[src/rtl/pwm_step_gen_if.sv]
// rtl/pwm_step_gen_if.sv - config handshake bundle for pwm_step_gen
interface pwm_step_gen_if #(
  parameter int WIDTH = 8
);
  logic             cfg_valid;
  logic             cfg_ready;
  logic [WIDTH-1:0] cfg_period;
  logic [WIDTH-1:0] cfg_duty;

  modport master (
    output cfg_valid,
    output cfg_period,
    output cfg_duty,
    input  cfg_ready
  );

  modport slave (
    input  cfg_valid,
    input  cfg_period,
    input  cfg_duty,
    output cfg_ready
  );
endinterface

[src/rtl/pwm_step_gen.sv]
// rtl/pwm_step_gen.sv - step-driven PWM generator with boundary-synchronous config load
module pwm_step_gen #(
  parameter int WIDTH = 8
) (
  input  logic             clk,
  input  logic             rst,
  input  logic             en,
  input  logic             tick_in,
  pwm_step_gen_if.slave    cfg,
  output logic             pwm_out,
  output logic             period_done,
  output logic [WIDTH-1:0] cnt
);

  typedef enum logic {
    ST_IDLE = 1'b0,
    ST_RUN  = 1'b1
  } state_t;

  state_t           state_q, state_d;
  logic             tick_q, tick_d;
  logic             pend_q, pend_d;
  logic [WIDTH-1:0] pend_period_q, pend_period_d;
  logic [WIDTH-1:0] pend_duty_q, pend_duty_d;
  logic [WIDTH-1:0] act_period_q, act_period_d;
  logic [WIDTH-1:0] act_duty_q, act_duty_d;
  logic [WIDTH-1:0] cnt_q, cnt_d;
  logic             period_done_q, period_done_d;

  logic step;
  logic accept;

  assign step   = tick_in & ~tick_q & en;
  assign accept = cfg.cfg_valid & ~pend_q;

  always_ff @(posedge clk or posedge rst) begin
    if (rst) begin
      state_q       <= ST_IDLE;
      tick_q        <= 1'b0;
      pend_q        <= 1'b0;
      pend_period_q <= '0;
      pend_duty_q   <= '0;
      act_period_q  <= '0;
      act_duty_q    <= '0;
      cnt_q         <= '0;
      period_done_q <= 1'b0;
    end else begin
      state_q       <= state_d;
      tick_q        <= tick_d;
      pend_q        <= pend_d;
      pend_period_q <= pend_period_d;
      pend_duty_q   <= pend_duty_d;
      act_period_q  <= act_period_d;
      act_duty_q    <= act_duty_d;
      cnt_q         <= cnt_d;
      period_done_q <= period_done_d;
    end
  end

  always_comb begin
    state_d       = state_q;
    tick_d        = tick_in;
    pend_d        = pend_q;
    pend_period_d = pend_period_q;
    pend_duty_d   = pend_duty_q;
    act_period_d  = act_period_q;
    act_duty_d    = act_duty_q;
    cnt_d         = cnt_q;
    period_done_d = 1'b0;

    case (state_q)
      ST_IDLE: begin
        cnt_d = '0;
        if (pend_q) begin
          act_period_d = pend_period_q;
          act_duty_d   = pend_duty_q;
          pend_d       = 1'b0;
          state_d      = ST_RUN;
        end
      end
      ST_RUN: begin
        if (step) begin
          if (cnt_q == act_period_q) begin
            cnt_d         = '0;
            period_done_d = 1'b1;
            if (pend_q) begin
              act_period_d = pend_period_q;
              act_duty_d   = pend_duty_q;
              pend_d       = 1'b0;
            end
          end else begin
            cnt_d = cnt_q + WIDTH'(1);
          end
        end
      end
      default: state_d = ST_IDLE;
    endcase

    // Accept only fires when no config is pending, so it never races a load.
    if (accept) begin
      pend_d        = 1'b1;
      pend_period_d = cfg.cfg_period;
      pend_duty_d   = cfg.cfg_duty;
    end
  end

  assign cfg.cfg_ready = ~pend_q;
  assign pwm_out       = (state_q == ST_RUN) && (cnt_q < act_duty_q);
  assign period_done   = period_done_q;
  assign cnt           = cnt_q;

endmodule

[src/flat_wrapper.sv]
// flat-port wrapper written by rule: the top's interface ports become plain ports
module pwm_step_gen_flat 
#(
  parameter int WIDTH = 8
)
  (clk, rst, en, tick_in, pwm_out, period_done, cnt, cfg_cfg_valid, cfg_cfg_period, cfg_cfg_duty, cfg_cfg_ready);
  pwm_step_gen_if #(.WIDTH(WIDTH)) cfg_i ();
  input  logic clk;
  input  logic rst;
  input  logic en;
  input  logic tick_in;
  output logic pwm_out;
  output logic period_done;
  output logic [WIDTH-1:0] cnt;
  input wire logic [$bits(cfg_i.cfg_valid)-1:0] cfg_cfg_valid;
  input wire logic [$bits(cfg_i.cfg_period)-1:0] cfg_cfg_period;
  input wire logic [$bits(cfg_i.cfg_duty)-1:0] cfg_cfg_duty;
  output wire logic [$bits(cfg_i.cfg_ready)-1:0] cfg_cfg_ready;
  assign cfg_i.cfg_valid = cfg_cfg_valid;
  assign cfg_i.cfg_period = cfg_cfg_period;
  assign cfg_i.cfg_duty = cfg_cfg_duty;
  assign cfg_cfg_ready = cfg_i.cfg_ready;
  pwm_step_gen #(.WIDTH(WIDTH)) u_core (.clk(clk), .rst(rst), .en(en), .tick_in(tick_in), .cfg(cfg_i), .pwm_out(pwm_out), .period_done(period_done), .cnt(cnt));
endmodule
[config.mk]
export PLATFORM = asap7
export DESIGN_NAME = pwm_step_gen_flat
export DESIGN_NICKNAME = d
export VERILOG_FILES = /design/src/rtl/pwm_step_gen_if.sv /design/src/rtl/pwm_step_gen.sv /design/src/flat_wrapper.sv
export SDC_FILE = /design/constraint.sdc
export NUM_CORES = 1
export LEC_CHECK = 0
export BUFFER_PORTS_ARGS = -buffer_cell BUFx4_ASAP7_75t_R
export CAP_MARGIN = 10
export CORE_MARGIN = 1.5
export CORE_UTILIZATION = 51
export CORNER = BC
export CTS_BUF_LIST = BUFx16f_ASAP7_75t_R
export DETAILED_ROUTE_END_ITERATION = 8
export PLACE_DENSITY = 0.73
export SLEW_MARGIN = 20
export SYNTH_ARGS = -nofsm -noshare
export SYNTH_HDL_FRONTEND = slang
export SYNTH_SLANG_ARGS = --single-unit
[constraint.sdc]
# times in ps, capacitances in fF
create_clock -name clk -period 410 [get_ports clk]
set_clock_uncertainty 5 [all_clocks]
set_input_delay 20.5 -clock clk [delete_from_list [all_inputs] [get_ports clk]]
set_output_delay 20.5 -clock clk [all_outputs]
set_load 2 [all_outputs]
; ---- Yosys cells after proc, flatten, opt, wreduce, memory -nomap -nowiden
; Cells that the tools add are included.
; Widths: inputs -> output; s select.
[word_totals]
reg_bits = 44
output_inout_bits = 11
[op_classes]
magnitude_cmp = 1
reduce_logical = 3
bitwise_logic = 6
addsub = 1
n_mux = 20
eq_ne = 5
[op_table]
columns = op, n
row1 = $mux 8, 8
row2 = $pmux 8 s2, 3
row3 = $add 8x1->8 const B, 1
row4 = $eq 8x8->1, 1
row5 = $lt 8x8->1, 1
row6 = $mux 1, 8
row7 = $ne 3x3->1 const B, 2
row8 = $ne 2x2->1 const B, 2
row9 = $reduce_and 2->1, 2
row10 = $and 1x1->1, 3
row11 = $not 1->1, 3
row12 = $pmux 1 s2, 1
row13 = $logic_and 1x1->1, 1

; ---- Logic depth before layout (Yosys ltp)
; Gate-level depths: netlist of the first run.
[logic_depth]
depth_word = 6
ltp_mapped = 7
mapped_depth_nobuf = 5

; ---- Worst setup path after synthesis of the first run
; Ideal clock, no wire load.
[synth_timing]
path_type = reg2reg
startpoint = register u_core.cnt_q[0], in the netlist u_core.cnt[0]
endpoint = register u_core.act_period_q[0]
required_time_ps = 389.8
n_path_buf = 1
setup_slack_ps = 207.1
stages_incl_launch_ff = 7
arrival_ps = 182.7
path_cell_list = DFFASRHQNx1 > XOR2x2 > OR4x1 > OA31x2 > BUFx4f > OA21x2 > AOI21x1
[synth_between]
elab_chain_len = 3
[synth_rtl]
columns = item, line_no
row1 = from (decl), pwm_step_gen.sv:27  ; logic [WIDTH-1:0] cnt_q, cnt_d;
row2 = from (signal assigned), pwm_step_gen.sv:55  ; cnt_q <= cnt_d;
row3 = $eq 8x8->1, pwm_step_gen.sv:83  ; if (cnt_q == act_period_q) begin
row4 = $ne 2x2->1 (no source line), --
row5 = $reduce_and 2->1 (no source line), --
row6 = to (signal assigned), pwm_step_gen.sv:53  ; act_period_q <= act_period_d;
row7 = to (decl), pwm_step_gen.sv:25  ; logic [WIDTH-1:0] act_period_q, act_period_d;
; No other way between the ends.
; A chain may end at the register's enable or synchronous reset.

; ---- Worst setup path after layout of the first run
[layout_timing]
startpoint = register u_core.cnt_q[3], in the netlist u_core.cnt[3]
endpoint = register u_core.act_duty_q[2]
[layout_between]
elab_chain_len = 3
[layout_rtl]
columns = item, line_no
row1 = $eq 8x8->1, pwm_step_gen.sv:83
row2 = $ne 2x2->1 (no source line), --
row3 = $reduce_and 2->1 (no source line), --
row4 = to (signal assigned), pwm_step_gen.sv:54  ; act_duty_q <= act_duty_d;
row5 = to (decl), pwm_step_gen.sv:26  ; logic [WIDTH-1:0] act_duty_q, act_duty_d;
; No other way between the ends.

==> results by stage, run 1 <==
Route:
- The M3 wirelength from detailed routing is 228 um.
- The total routed wire length on the M2 layer is 212 um.
- In the routed design, unresolved DRC markers number 0.
- Summed over all layers, the routed wires come to 501 um.
- The count of nets left with antenna violations once routing finished came out at 0.
- The count of routing violations after the opening detailed-route iteration is 24.
- After detailed routing, the M4 layer carries 40 um of wire.
- The count of vias placed by the detailed router is 1931.
- Dividing the detail-routed wire length by the instance count gives 1.54 um.
- The vias per cell is 5.92.
- The pre-antenna-repair detailed-routing pass consisted of 4 iterations.

Clock network:
- Buffers inserted during clock tree synthesis total 5.
- The clock latency of the later-clocked register in the worst-skew pair is 32 ps.
- The root buffer cell is BUFx16f.
- The clock tree synthesis step divided the H-tree into 2 levels.
- The maximum clock path buffer count is 2.
- Clock-pin slew was measured on the worst setup and hold paths at 9 ps.
- CTS saw 44 sinks.
- TritonCTS built the clock tree.
- The post-cts sizing count is 0.

Critical path:
- In this design, the stage delay of the slowest critical-path cell is 58 ps.
- The class of the most critical setup path is register to register.
- The largest delay contributor family on the critical path is compound AO/OA/AOI/OAI gates.
- The number of cells on the worst reg-to-reg path is 5.
- The highest fanout seen on the critical path is 25.
- Data on the critical path arrives at its endpoint at 258 ps.
- The worst setup path is launched from a register.
- The critical register-to-register path startpoint is u_core.cnt[3]$_DFFE_PP0P_.
- The critical path endpoint category is a register.
- Together, buffers and inverters on the worst path number 0.
- The signal on the critical path passes through XOR2x2 > OR4x1 > OA31x2 > NOR2x2 > AOI21x1.
- The endpoint identified for the worst register-to-register timing path is u_core.act_duty_q[2]$_DFFE_PP0P_.
- STA puts the critical path data required time at 421 ps.
- The critical-path cell with the highest stage delay is DFFASRHQNx1.
- Setup slack on the worst reg-to-reg path comes out at 164 ps.

Timing:
- The number of slew-limit violations in the final report came to 0.
- The transition time at the pin with the least slew margin is 122 ps.
- In the finished design, the share of the clock period the worst path needs comes to 0.601.
- Setup violations remaining at the end of the flow were counted as 0.
- Timing would allow up to 4060 MHz.
- The relative max-transition margin is 0.619.
- Setup repair after global routing left no endpoint under its margin.
- The total negative slack for setup checks is 0 ps.
- For the finished layout, the period the worst path requires is 246 ps.
- The hold violation total from the final report is 0.

Finish:
- After the flow finishes, the layout carries non-filler instances totaling 326.
- The multi-input combinational cell area is 13.3 um^2.
- From synthesis to final layout, the design area changed by 24.6%.
- The number of antenna diodes in the final layout is 0.
- The net count of the finished layout is 290.
- The layout has 314 filler cells.
- The total area of sequential cells is 16.7 um^2.
- The share of post-route cells with drive strength above 1 is 0.367.

Logic synthesis:
- For this run, the number of Yosys warnings is 1.
- The fraction of the yosys area taken by sequential cells is 0.526.
- Of the post-synthesis cell area, the dominant cell type holds 0.526.
- The synthesized area is 31.7 um^2.
- The largest total area in the synthesized netlist belongs to DFFASRHQNx1.
- The post-synthesis sequential element count is 44.
- The gate count of the mapped netlist is 194.
- The mean area per synthesized cell is 0.164 um^2.
- The number of distinct library cells after synthesis is 29.
- Ranked by total cell area, the synthesized netlist is headed by DFFASRHQNx1 (53%), OA21x2 (11%), AOI21x1 (5.9%), NAND2x1 (5.5%), XOR2x2 (4.0%).

Global routing:
- For this run, global-route usage on M4 was measured as 0.0193.
- The via count of the first global-routing pass was 1783.
- The global routing usage on M2 is 0.128.
- For this run, the total global-route usage over all layers was measured as 0.0543.
- The aggregate global routing overflow is 0.
- The maximum number of pins on one net before global-route repair is 45.
- The busiest layer in global routing is M2.
- The M3 routing resource usage after global routing is 0.0977.
- The first-pass GRT wire length is 843 um.

Floorplanning:
- The full die area is 119 um^2.
- The I/O pin total is 32.
- The total area inside the core boundary comes to 59.2 um^2.
- The floorplan die width is 10.9 um.
- The floorplan die height is 10.9 um.
- The number of rows created at floorplan is 28.
- The initial utilization of the core area, before any placement, comes to 0.536.

Worst hold path:
- The min-delay analysis places its worst path in the category primary input to register.
- The worst hold path was traced through 2 stages.
- The path with the worst hold slack has its endpoint at u_core.tick_q$_DFF_PP0_.
- In this run the most critical hold path is launched from tick_in.

Place:
- The number of placed cells counting well taps is 317.
- At the end of routability-driven placement, the weighted congestion stood at 0.555.
- The port buffer count is 31.
- The HPWL after detailed placement is 380 um.

Pwr:
- The total power density per cell area is 15700 mW/mm^2.
- The leakage dissipation is 20.9 nW.
- Across the VDD grid, the largest voltage drop is 3.83 mV.

Status:
- The run finished with clean final reports.

Run:
- Across the run, the number of max-cap violations was 0.
kinds of logic after synthesis:
kind of cell	share of synthesized area
compound gates	0.226
flops	0.526
simple gates	0.122
buf+inv	0.0542
xor+xnor	0.0662
fa+ha+maj	0.00414
other cells	0.00138
registers in the layout, summed over array words and instances (netlist names):
signal / flops
u_core.act_duty_q: 8
u_core.period_done: 1
u_core.pend_q: 1
u_core.tick_q: 1
u_core.act_period_q: 8
u_core.cnt: 8
u_core.pend_duty_q: 8
u_core.pend_period_q: 8
u_core.state_q: 1
worst register-to-register path: stages, from the launching register on:
cell and delay, ps:
DFFASRHQNx1 58, XOR2x2 31, OR4x1 16, OA31x2 51
NOR2x2 48, AOI21x1 23
cells in the final DEF (no fill, tap or decap), drive strengths merged, types with 4 or more instances in the layout:
| cell | Yosys | final |
|---|---|---|
| DFFASRHQN | 44 | 44 |
| TIEHI | 1 | 44 |
| BUF | 9 | 39 |
| OA21 | 34 | 34 |
| INV | 19 | 22 |
| NAND2 | 20 | 20 |
| AOI21 | 16 | 16 |
| XOR2 | 9 | 9 |
| AND2 | 6 | 6 |
| OR3 | 5 | 5 |
| AND3 | 4 | 4 |
| XNOR2 | 4 | 4 |
| NOR2 | 4 | 4 |
cell usage after synthesis (all sizes together):
master,n
AND2,6
AND3,4
AND4,1
AO21,3
AO22,1
AO221,1
AO222,1
AOI21,16
AOI22,2
BUF,9
DFFASRHQN,44
INV,19
MAJ,1
NAND2,20
NOR2,4
OA21,34
OA211,1
OA31,1
OAI21,3
OAI22,1
OR3,5
OR4,3
TIEHI,1
XNOR2,4
XOR2,9
power by group:
| group | leakage, nW | total, W | switching, W | internal [W] |
|---|---|---|---|---|
| Clock | 1.73 | 0.000177 | 0.0000634 | 0.000113 |
| Sequential | 5.35 | 0.000273 | 0.0000558 | 0.000217 |
| Combinational | 13.8 | 0.000170 | 0.0000646 | 0.000106 |
| Total | 20.9 | 0.000620 | 0.000184 | 0.000436 |
layer usage:
layer  up-vias  share of wire
M1         749              -
M2        1073           0.42
M3          87           0.46
M4          22          0.080
M5           0          0.038
M6           0              0
M7           -              0
per-stage QoR:
step	utilization	hold WS [ps]	power [W]	worst slack [ps]	area (um^2)
4_1_cts	0.668	0.947	0.000622	167	39.5
2_1_floorplan	-	5.53	0.000417	207	33.6
3_3_place_gp	0.637	22.8	0.000444	172	37.7
6_report	0.668	1.03	0.000620	164	39.5
3_5_place_dp	0.637	22.9	0.000446	170	37.7
5_1_grt	0.668	0.257	0.000638	156	39.5
repair_timing:
action                                 4_1_cts  5_1_grt
setup buffers                                0        0
hold buffers                                 1        0
endpoints found under the hold margin        1        0
worst max-delay path by stage:
stage / startpoint / slack, ps / cells after the start / endpoint
CTS: u_core.cnt[3]$_DFFE_PP0P_ / 167 / 5 / u_core.act_duty_q[2]$_DFFE_PP0P_
detailed placement: u_core.cnt[3]$_DFFE_PP0P_ / 170 / 5 / u_core.act_duty_q[3]$_DFFE_PP0P_
global route: u_core.cnt[3]$_DFFE_PP0P_ / 156 / 5 / u_core.act_duty_q[3]$_DFFE_PP0P_
finish: u_core.cnt[3]$_DFFE_PP0P_ / 164 / 5 / u_core.act_duty_q[2]$_DFFE_PP0P_
global placement: u_core.cnt[3]$_DFFE_PP0P_ / 172 / 5 / u_core.act_duty_q[6]$_DFFE_PP0P_
floorplan: u_core.cnt[0]$_DFFE_PP0P_ / 207 / 6 / u_core.act_period_q[0]$_DFFE_PP0P_
cell type report:
class                      instances  share of cell area
clock buffer                       5              0.0406
clock inverter                     3             0.00442
inverter                          19              0.0210
multi-input combinational        121               0.336
sequential                        44               0.422
tap                               56              0.0413
tie                               44              0.0487
timing repair buffer              34              0.0863
Power figures use the tool's default switching activity.
==> run 2: changes to the inputs <==
clock period = 230 ps   (was 410 ps; I/O delays follow)
==> run 2 against run 1 <==
  * Non-clock buffer count is 25 higher
  * Final cell count is 7.7% higher
  * Clock power is 82% higher
  * Sequential power is 71% higher
==> results by stage, run 2 (synthesis gave the netlist of run 1 again) <==
Clock network:
- In this run, CTS created clock tree buffers numbering 5.
- TritonCTS built the clock tree.
- After clock tree synthesis, the clock-pin slew on the worst setup and hold paths is 11 ps.
- The root buffer cell is BUFx16f.
- CTS saw 44 sinks.
- At the later pin of the worst-skew pair, clock insertion delay measures 33 ps.
- The maximum clock path buffer count is 2.
- The post-cts sizing count is 0.
- The level count of the clock H-tree is 2.

Timing:
- The number of slew-limit violations in the final report is 0.
- The hold violation total from the final report is 0.
- The clock period could shrink to 224 ps.
- In the finished design, the share of the clock period the worst path needs comes to 0.973.
- Setup violations remaining at the end of the flow were counted as 0.
- Setup repair after global routing left no endpoint under its margin.
- The maximum clock frequency is 4470 MHz.
- In this run the tightest slew margin relative to its limit is 0.698.
- The transition time at the pin with the least slew margin is 96.5 ps.
- The total negative slack for setup checks is 0 ps.

Worst hold path:
- In this run the worst hold path is classified as primary input to register.
- Along the worst hold path, the cell count comes to 3.
- In this run the most critical hold path is launched from cfg_cfg_duty[0].

Global routing:
- The total routing resource utilization after global routing is 0.0572.
- The first-pass GRT wire length is 898 um.
- The via count of the first global-routing pass is 1878.
- Entering global routing, the biggest net connects 45 pins.
- After global routing the overflow that remains totals 0.

Route:
- In this run the remaining antenna-violating nets after routing total 0.
- After detailed routing, the number of vias per cell comes to 5.79.
- Before antenna repair, the detailed router went through 4 iterations.
- In the detailed route, the total length drawn on M3 is 248 um.
- Summing over every cut layer, the via total after detailed routing is 2031.
- The routed design has 536 um of wire.
- The detailed router finished its first iteration with 40 violations.
- The total length of routed M4 wires is 41 um.
- For this block, wires on M2 add up to 224 um.
- The detail-routed net length per standard cell is 1.53 um.
- For this run, design rule violations remaining after detail routing come to 0.

Pwr:
- In this run the static leakage power is 22.8 nW.
- Of the total power, registers draw 0.410.
- Of the total power, the share spent switching nets is 0.299.
- The combinational group share of total power is 0.305.
- The largest voltage drop on the vdd net is 6.85 mV.
- The switching component of the power is 0.000339 W.
- Total power for the finished layout comes to 0.00114 W.
- The total power density per cell area is 27300 mW/mm^2.
- The share of total power dissipated in the clock network is 0.285.
- The internal power of the cells totals 0.000796 W.

Finish:
- The final non-filler cell total is 351.
- 0 antenna diodes ended up in the layout.
- The number of fill cells is 313.
- The net count of the finished layout is 315.
- Leaving out fill and tap cells, the most frequent cells in the layout are DFFASRHQNx1 (44), TIEHIx1 (44), OA21x2 (34).
- The total area of sequential cells is 16.7 um^2.
- The layout-stage area growth over the synthesis result is 31.1%.
- Summing all multi-input logic gate instances after layout gives 13.3 um^2.
- With fillers left out, the area of the finished cells amounts to 41.6 um^2.
- The share of post-route cells with drive strength above 1 is 0.420.

Critical path:
- STA puts the critical path data required time at 214 ps.
- The worst endpoint data arrival time is 207 ps.
- The signal on the critical path passes through BUFx3 > INVx1 > OAI22x1 > AO22x1 > AO222x2 > OA21x2 > BUFx4.
- The launching instance or port of the critical path is u_core.cnt[0]$_DFFE_PP0P_.
- The critical path crosses 7 cells after its start point.
- The critical path endpoint category is a primary output.
- For the worst flop-to-flop path, the logic depth is 5.
- The critical-path cell with the highest stage delay is DFFASRHQNx1.
- On the critical path the largest part of the delay comes from compound AO/OA/AOI/OAI gates.
- The critical path's largest stage delay is 44 ps.
- The highest fanout seen on the critical path is 4.
- The critical register-to-register path startpoint is u_core.cnt[6]$_DFFE_PP0P_.
- STA classifies the critical path startpoint as a register.
- The worst setup path is of the register to primary output kind.
- The critical path contains buffers and inverters numbering 3 combined.

Floorplanning:
- The core region is 59.2 um^2.
- The number of rows created at floorplan is 28.
- The floorplan die width is 10.9 um.
- The floorplan step defined a die boundary enclosing 119 um^2.
- Pin placement for this block handled 32 I/O pins.
- In this run the vertical extent of the chip is 10.9 um.
- The starting density of the core is 0.536.

Status:
- The run finished with clean final reports.

Place:
- The number of placed cells counting well taps is 325.
- At the end of routability-driven placement, the weighted congestion stood at 0.575.
- After legalization and detailed placement, the total HPWL measured 401 um.
- The post-placement cell area is 38.4 um^2.
- The port buffer count is 31.

Run:
- The max capacitance violation total is 0.
run 2: layout make-up:
type | count | share of cell area
clock buffers | 5 | 0.0386
clock inverters | 3 | 0.00526
inverters | 19 | 0.0200
multi-input cells | 121 | 0.319
flip-flops and latches | 44 | 0.401
well taps | 56 | 0.0393
tie cells | 44 | 0.0463
repair buffers | 59 | 0.130
run 2: final timing paths:
kind                                                  endpoint  slack (ps)
min in group asynchronous  u_core.pend_period_q[0]$_DFFE_PP0P_          11
max reg2reg                   u_core.act_duty_q[4]$_DFFE_PP0P_          14
max in group asynchronous            u_core.cnt[5]$_DFFE_PP0P_         187
min                          u_core.pend_duty_q[0]$_DFFE_PP0P_           5
max                                                    pwm_out           6
min reg2reg                   u_core.act_duty_q[0]$_DFFE_PP0P_          34
run 2: what timing repair did:
item,in CTS,in global routing
setup buffers,0,0
hold buffers,18,0
hold endpoints to repair,17,0
run 2: worst register-to-register path: stages, from the launching register on:
cell	delay (ps)
DFFASRHQNx1	50
XOR2x2	30
OR4x1	17
OA31x2	39
NOR2x2	39
AOI21x1	22
run 2: stage by stage:
stage,hold slack [ps],util,setup slack [ps]
global placement,13.8,0.650,19.8
CTS,4.39,0.702,5.25
detailed placement,13.9,0.650,19.1
finish,4.76,0.702,6.11
floorplan,-3.47,-,27.1
global route,4.51,0.702,0.325
run 2: metal layers:
metal | vias to the layer above | part of all wire | global-route usage
M4 | 19 | 0.076 | 0.0203
M3 | 98 | 0.46 | 0.101
M5 | 0 | 0.039 | 0.0244
M1 | 800 | - | -
M6 | 0 | 0 | 0
M7 | - | 0 | 0
M2 | 1114 | 0.42 | 0.136
run 2: power by group through the flow:
stage	sequential [W]	combinational (W)	clock [W]
3_3_place_gp	0.000471	0.000337	0
6_report	0.000466	0.000346	0.000323
4_1_cts	0.000467	0.000347	0.000325
3_5_place_dp	0.000471	0.000339	0
5_1_grt	0.000471	0.000361	0.000334
2_1_floorplan	0.000466	0.000277	0
==> run 3: changes to the inputs <==
ABC_AREA = 1   (was default)
PLACE_DENSITY = 0.72   (was 0.73)
==> run 3 against run 2 <==
  * Area after synthesis up 31%
  * Largest power group is now combinational logic
  * Critical path depth is the same
  * Clock-buffer cell count is the same
  * Global-route usage grew 0.25 points
  * Sequential power increased by 17%
  * Die area is 22% higher
==> results by stage, run 3 <==
Route:
- The aggregate routed wire length is 652 um.
- The M3 wirelength from detailed routing is 338 um.
- After detailed routing, the wire length on M2 is 243 um.
- The vias per cell is 5.49.
- The residual DRC count is 0.
- The first detailed-routing pass took 3 iterations.
- Across all layers, the routed design uses 2449 vias.
- The routed design uses 60 um of M4 wire.
- The post-detailed-route count of antenna-violating nets is 0.
- The count of routing violations after the opening detailed-route iteration is 41.
- The detail-routed net length per standard cell is 1.46 um.

Critical path:
- STA puts the critical path data arrival time at 201 ps.
- STA classifies the critical path endpoint as a primary output.
- The worst setup path is of the register to primary output kind.
- The worst reg2reg path endpoint is u_core.act_duty_q[6]$_DFFE_PP0P_.
- The internal reg-to-reg setup slack is 23 ps.
- The startpoint identified for the worst register-to-register timing path is u_core.cnt[5]$_DFFE_PP0P_.
- In this run the worst setup path terminates at pwm_out.
- The required time of the worst setup path is 214 ps.
- The critical path starts at u_core.cnt[6]$_DFFE_PP0P_.
- The highest fanout seen on the critical path is 5.
- The cell count of the worst reg-to-reg path is 8.
- The type of element launching the critical path is a register.

Floorplanning:
- The full die area is 145 um^2.
- After floorplanning, the core was divided into 33 placement rows.
- The starting density of the core is 0.518.
- The die is 12.0 um tall.
- The total area inside the core boundary comes to 80.4 um^2.
- The I/O pin total is 32.
- In this run the horizontal extent of the chip is 12.0 um.

Timing:
- Setup repair after global routing left no endpoint under its margin.
- The relative max-transition margin is 0.663.
- Based on the critical path, the design can be clocked at up to 4610 MHz.
- In the finished design, the share of the clock period the worst path needs comes to 0.944.
- The number of slew-limit violations in the final report is 0.
- After routing, the total negative slack on setup checks comes to 0 ps.
- The final number of setup-violating endpoints is 0.
- The hold violation total from the final report was 0.
- The transition time at the pin with the least slew margin is 108 ps.
- The final critical delay including setup and external delays is 217 ps.

Finish:
- The layout-stage area growth over the synthesis result is 23.8%.
- The top cell types in the final layout, fill and taps aside, are INVx1 (45), DFFASRHQNx1 (44), TIEHIx1 (44).
- The library cell used most frequently in the layout, excluding fill and tap cells, is INVx1.
- The final core utilization is 0.641.
- The count of inserted antenna diode cells is 0.
- The share of post-route cells with drive strength above 1 is 0.297.
- The finished cells cover 51.5 um^2.
- After the last flow step, the layout net total stands at 400.

Global routing:
- Across every metal layer, demand over resource in global routing totals 0.0598.
- The first-pass GRT wire length is 1150 um.
- The via count of the first global-routing pass is 2431.
- The M4 routing resource usage after global routing is 0.0230.
- After global routing the overflow that remains totals 0.
- For this run, global-route usage on M3 was measured as 0.123.
- M2 is the most crowded layer.
- The maximum number of pins on one net before global-route repair is 34.
- The global routing usage on M2 is 0.132.

Logic synthesis:
- The commonest register cell after synthesis is DFFASRHQNx1.
- INVx1 is the most common cell in the netlist.
- The share of flip-flops with an asynchronous set or reset is 1.00.
- The gate count of the mapped netlist is 278.
- After synthesis the netlist holds a flip-flop and latch count of 44.
- The fraction of the yosys area taken by sequential cells is 0.401.
- Sorting the synthesized cells by area gives the leading types as DFFASRHQNx1 (40%), NOR2x1 (5.9%), OAI21x1 (5.3%), NAND2x1 (5.0%), NAND2x2 (4.9%).
- The synthesized area is 41.6 um^2.
- The post-synthesis share of cell area spent on and, or, nand and nor gates is 0.287.
- Of the total synthesized cell area, the portion taken by full adders, half adders and majority gates is 0.00315.
- The number of distinct library cells after synthesis is 31.
- By area, the combinational part of the netlist is dominated by simple AND/OR/NAND/NOR gates.
- The share of the synthesized netlist area taken by xor and xnor gates is 0.0827.
- The cell accounting for the most synthesized area is DFFASRHQNx1.
- Ranked by instance count, the synthesized netlist is headed by INVx1 (46), DFFASRHQNx1 (44), NOR2x1 (28).
- The area share of the leading cell type in the synthesized netlist is 0.401.
- After synthesis, the mean cell area works out to 0.150 um^2.
- For this run, the number of Yosys warnings is 1.
- The area fraction in compound gates after synthesis was 0.122.

Pwr:
- The share of total power dissipated in combinational logic is 0.496.
- For this design the total switching power over the nets is 0.000698 W.
- Across the VDD grid, the largest voltage drop is 9.50 mV.
- The share of total power dissipated in sequential elements is 0.313.
- Of the total power, the share spent switching nets is 0.402.
- In this run the static leakage power is 28.2 nW.
- The part of the total power dissipated in the clock network is 0.190.
- The internal portion of the total power is 0.00104 W.
- The total power density per cell area is 33700 mW/mm^2.

Place:
- After detailed placement, the total cell area comes to 48.1 um^2.
- Input and output buffers added on the ports amount to 31.
- Detailed placement finished with a half-perimeter wire length of 509 um.
- The routability congestion estimate is 0.551.

Clock network:
- The root buffer cell is BUFx16f.
- The clock latency of the later-clocked register in the worst-skew pair is 33 ps.
- Clock-pin slew was measured on the worst setup and hold paths at 11 ps.
- The number of sinks handled by clock tree synthesis is 44.
- The CTS tree is done.
- Clock tree synthesis inserted a total of 5 buffers.
- In this run the number of H-tree levels came out at 2.
- The maximum clock path buffer count is 2.

Worst hold path:
- In this run the worst hold path is classified as primary input to register.

Run:
- Across the run, the number of max-cap violations was 0.

Status:
- The flow ran to the end, and the final reports show no timing, DRC or antenna violations.
[run 3: cell count changes in the layout (fill, tap and decap cells not counted), sizes merged, moves of 5 or more]
cell,delta
OR3,-5
NAND3,+18
AO21,+18
NOR2,+25
AND3,+6
BUF,+10
NAND2,+18
OAI21,+16
AND2,-5
INV,+28
AOI21,-11
XNOR2,+8
OA21,-34
[run 3: power by group through the flow]
stage | logic (W) | clock network, W | registers [W]
after detailed placement | 0.000855 | 0 | 0.000550
after floorplan | 0.000778 | 0 | 0.000527
after global routing | 0.000902 | 0.000343 | 0.000553
after CTS | 0.000866 | 0.000334 | 0.000546
final | 0.000861 | 0.000331 | 0.000544
after global placement | 0.000847 | 0 | 0.000548
[run 3: per-stage QoR]
step	setup slack, ps	cells	total power, W	hold slack (ps)
after global placement	28.9	418	0.00139	13.7
final	12.9	446	0.00174	3.00
after global routing	5.57	446	0.00180	1.69
after detailed placement	26.5	418	0.00141	13.7
after floorplan	35.8	321	0.00131	-3.47
after CTS	3.61	444	0.00175	2.31
[run 3: metal layers]
metal	vias up	share of wire
M1	981	-
M2	1348	0.37
M3	110	0.52
M4	10	0.092
M5	0	0.015
M6	0	0
M7	-	0
[run 3: kinds of logic after synthesis]
family | Yosys count
simple gates | 99
buf+inv | 65
compound gates | 48
flops | 44
xor+xnor | 20
fa+ha+maj | 1
other cells | 1
[run 3: worst min path at each step]
stage / start / to / slack, ps / cells after the start
4_1_cts: cfg_cfg_duty[5] / u_core.pend_duty_q[5]$_DFFE_PP0P_ / 2 / 3
3_5_place_dp: tick_in / u_core.tick_q$_DFF_PP0_ / 14 / 1
2_1_floorplan: tick_in / u_core.tick_q$_DFF_PP0_ / -3 / 0
5_1_grt: cfg_cfg_duty[5] / u_core.pend_duty_q[5]$_DFFE_PP0P_ / 2 / 3
3_3_place_gp: tick_in / u_core.tick_q$_DFF_PP0_ / 14 / 1
6_report: cfg_cfg_period[7] / u_core.pend_period_q[7]$_DFFE_PP0P_ / 3 / 3
[run 3: critical path, stage by stage, from the launching register on]
cell	delay, ps
DFFASRHQNx1	47
BUFx3	21
INVx2	11
AO22x1	25
AOI211x1	14
AND3x1	22
AOI21x1	7
BUFx4	20
[run 3: cell type report]
type,count,area [um^2]
clock buffers,5,1.60
clock inverters,3,0.262
fillers,426,28.9
inverters,47,2.08
multi-input cells,168,20.6
flip-flops and latches,44,16.7
well taps,66,1.92
tie cells,44,1.92
repair buffers,69,6.46
[run 3: repair_timing]
action / in CTS / in global routing
endpoints found under the hold margin: 17 / 0
gates resized for setup: 0 / 1
endpoints found under the setup margin: 0 / 1
setup buffers: 0 / 2
hold buffers: 18 / 0
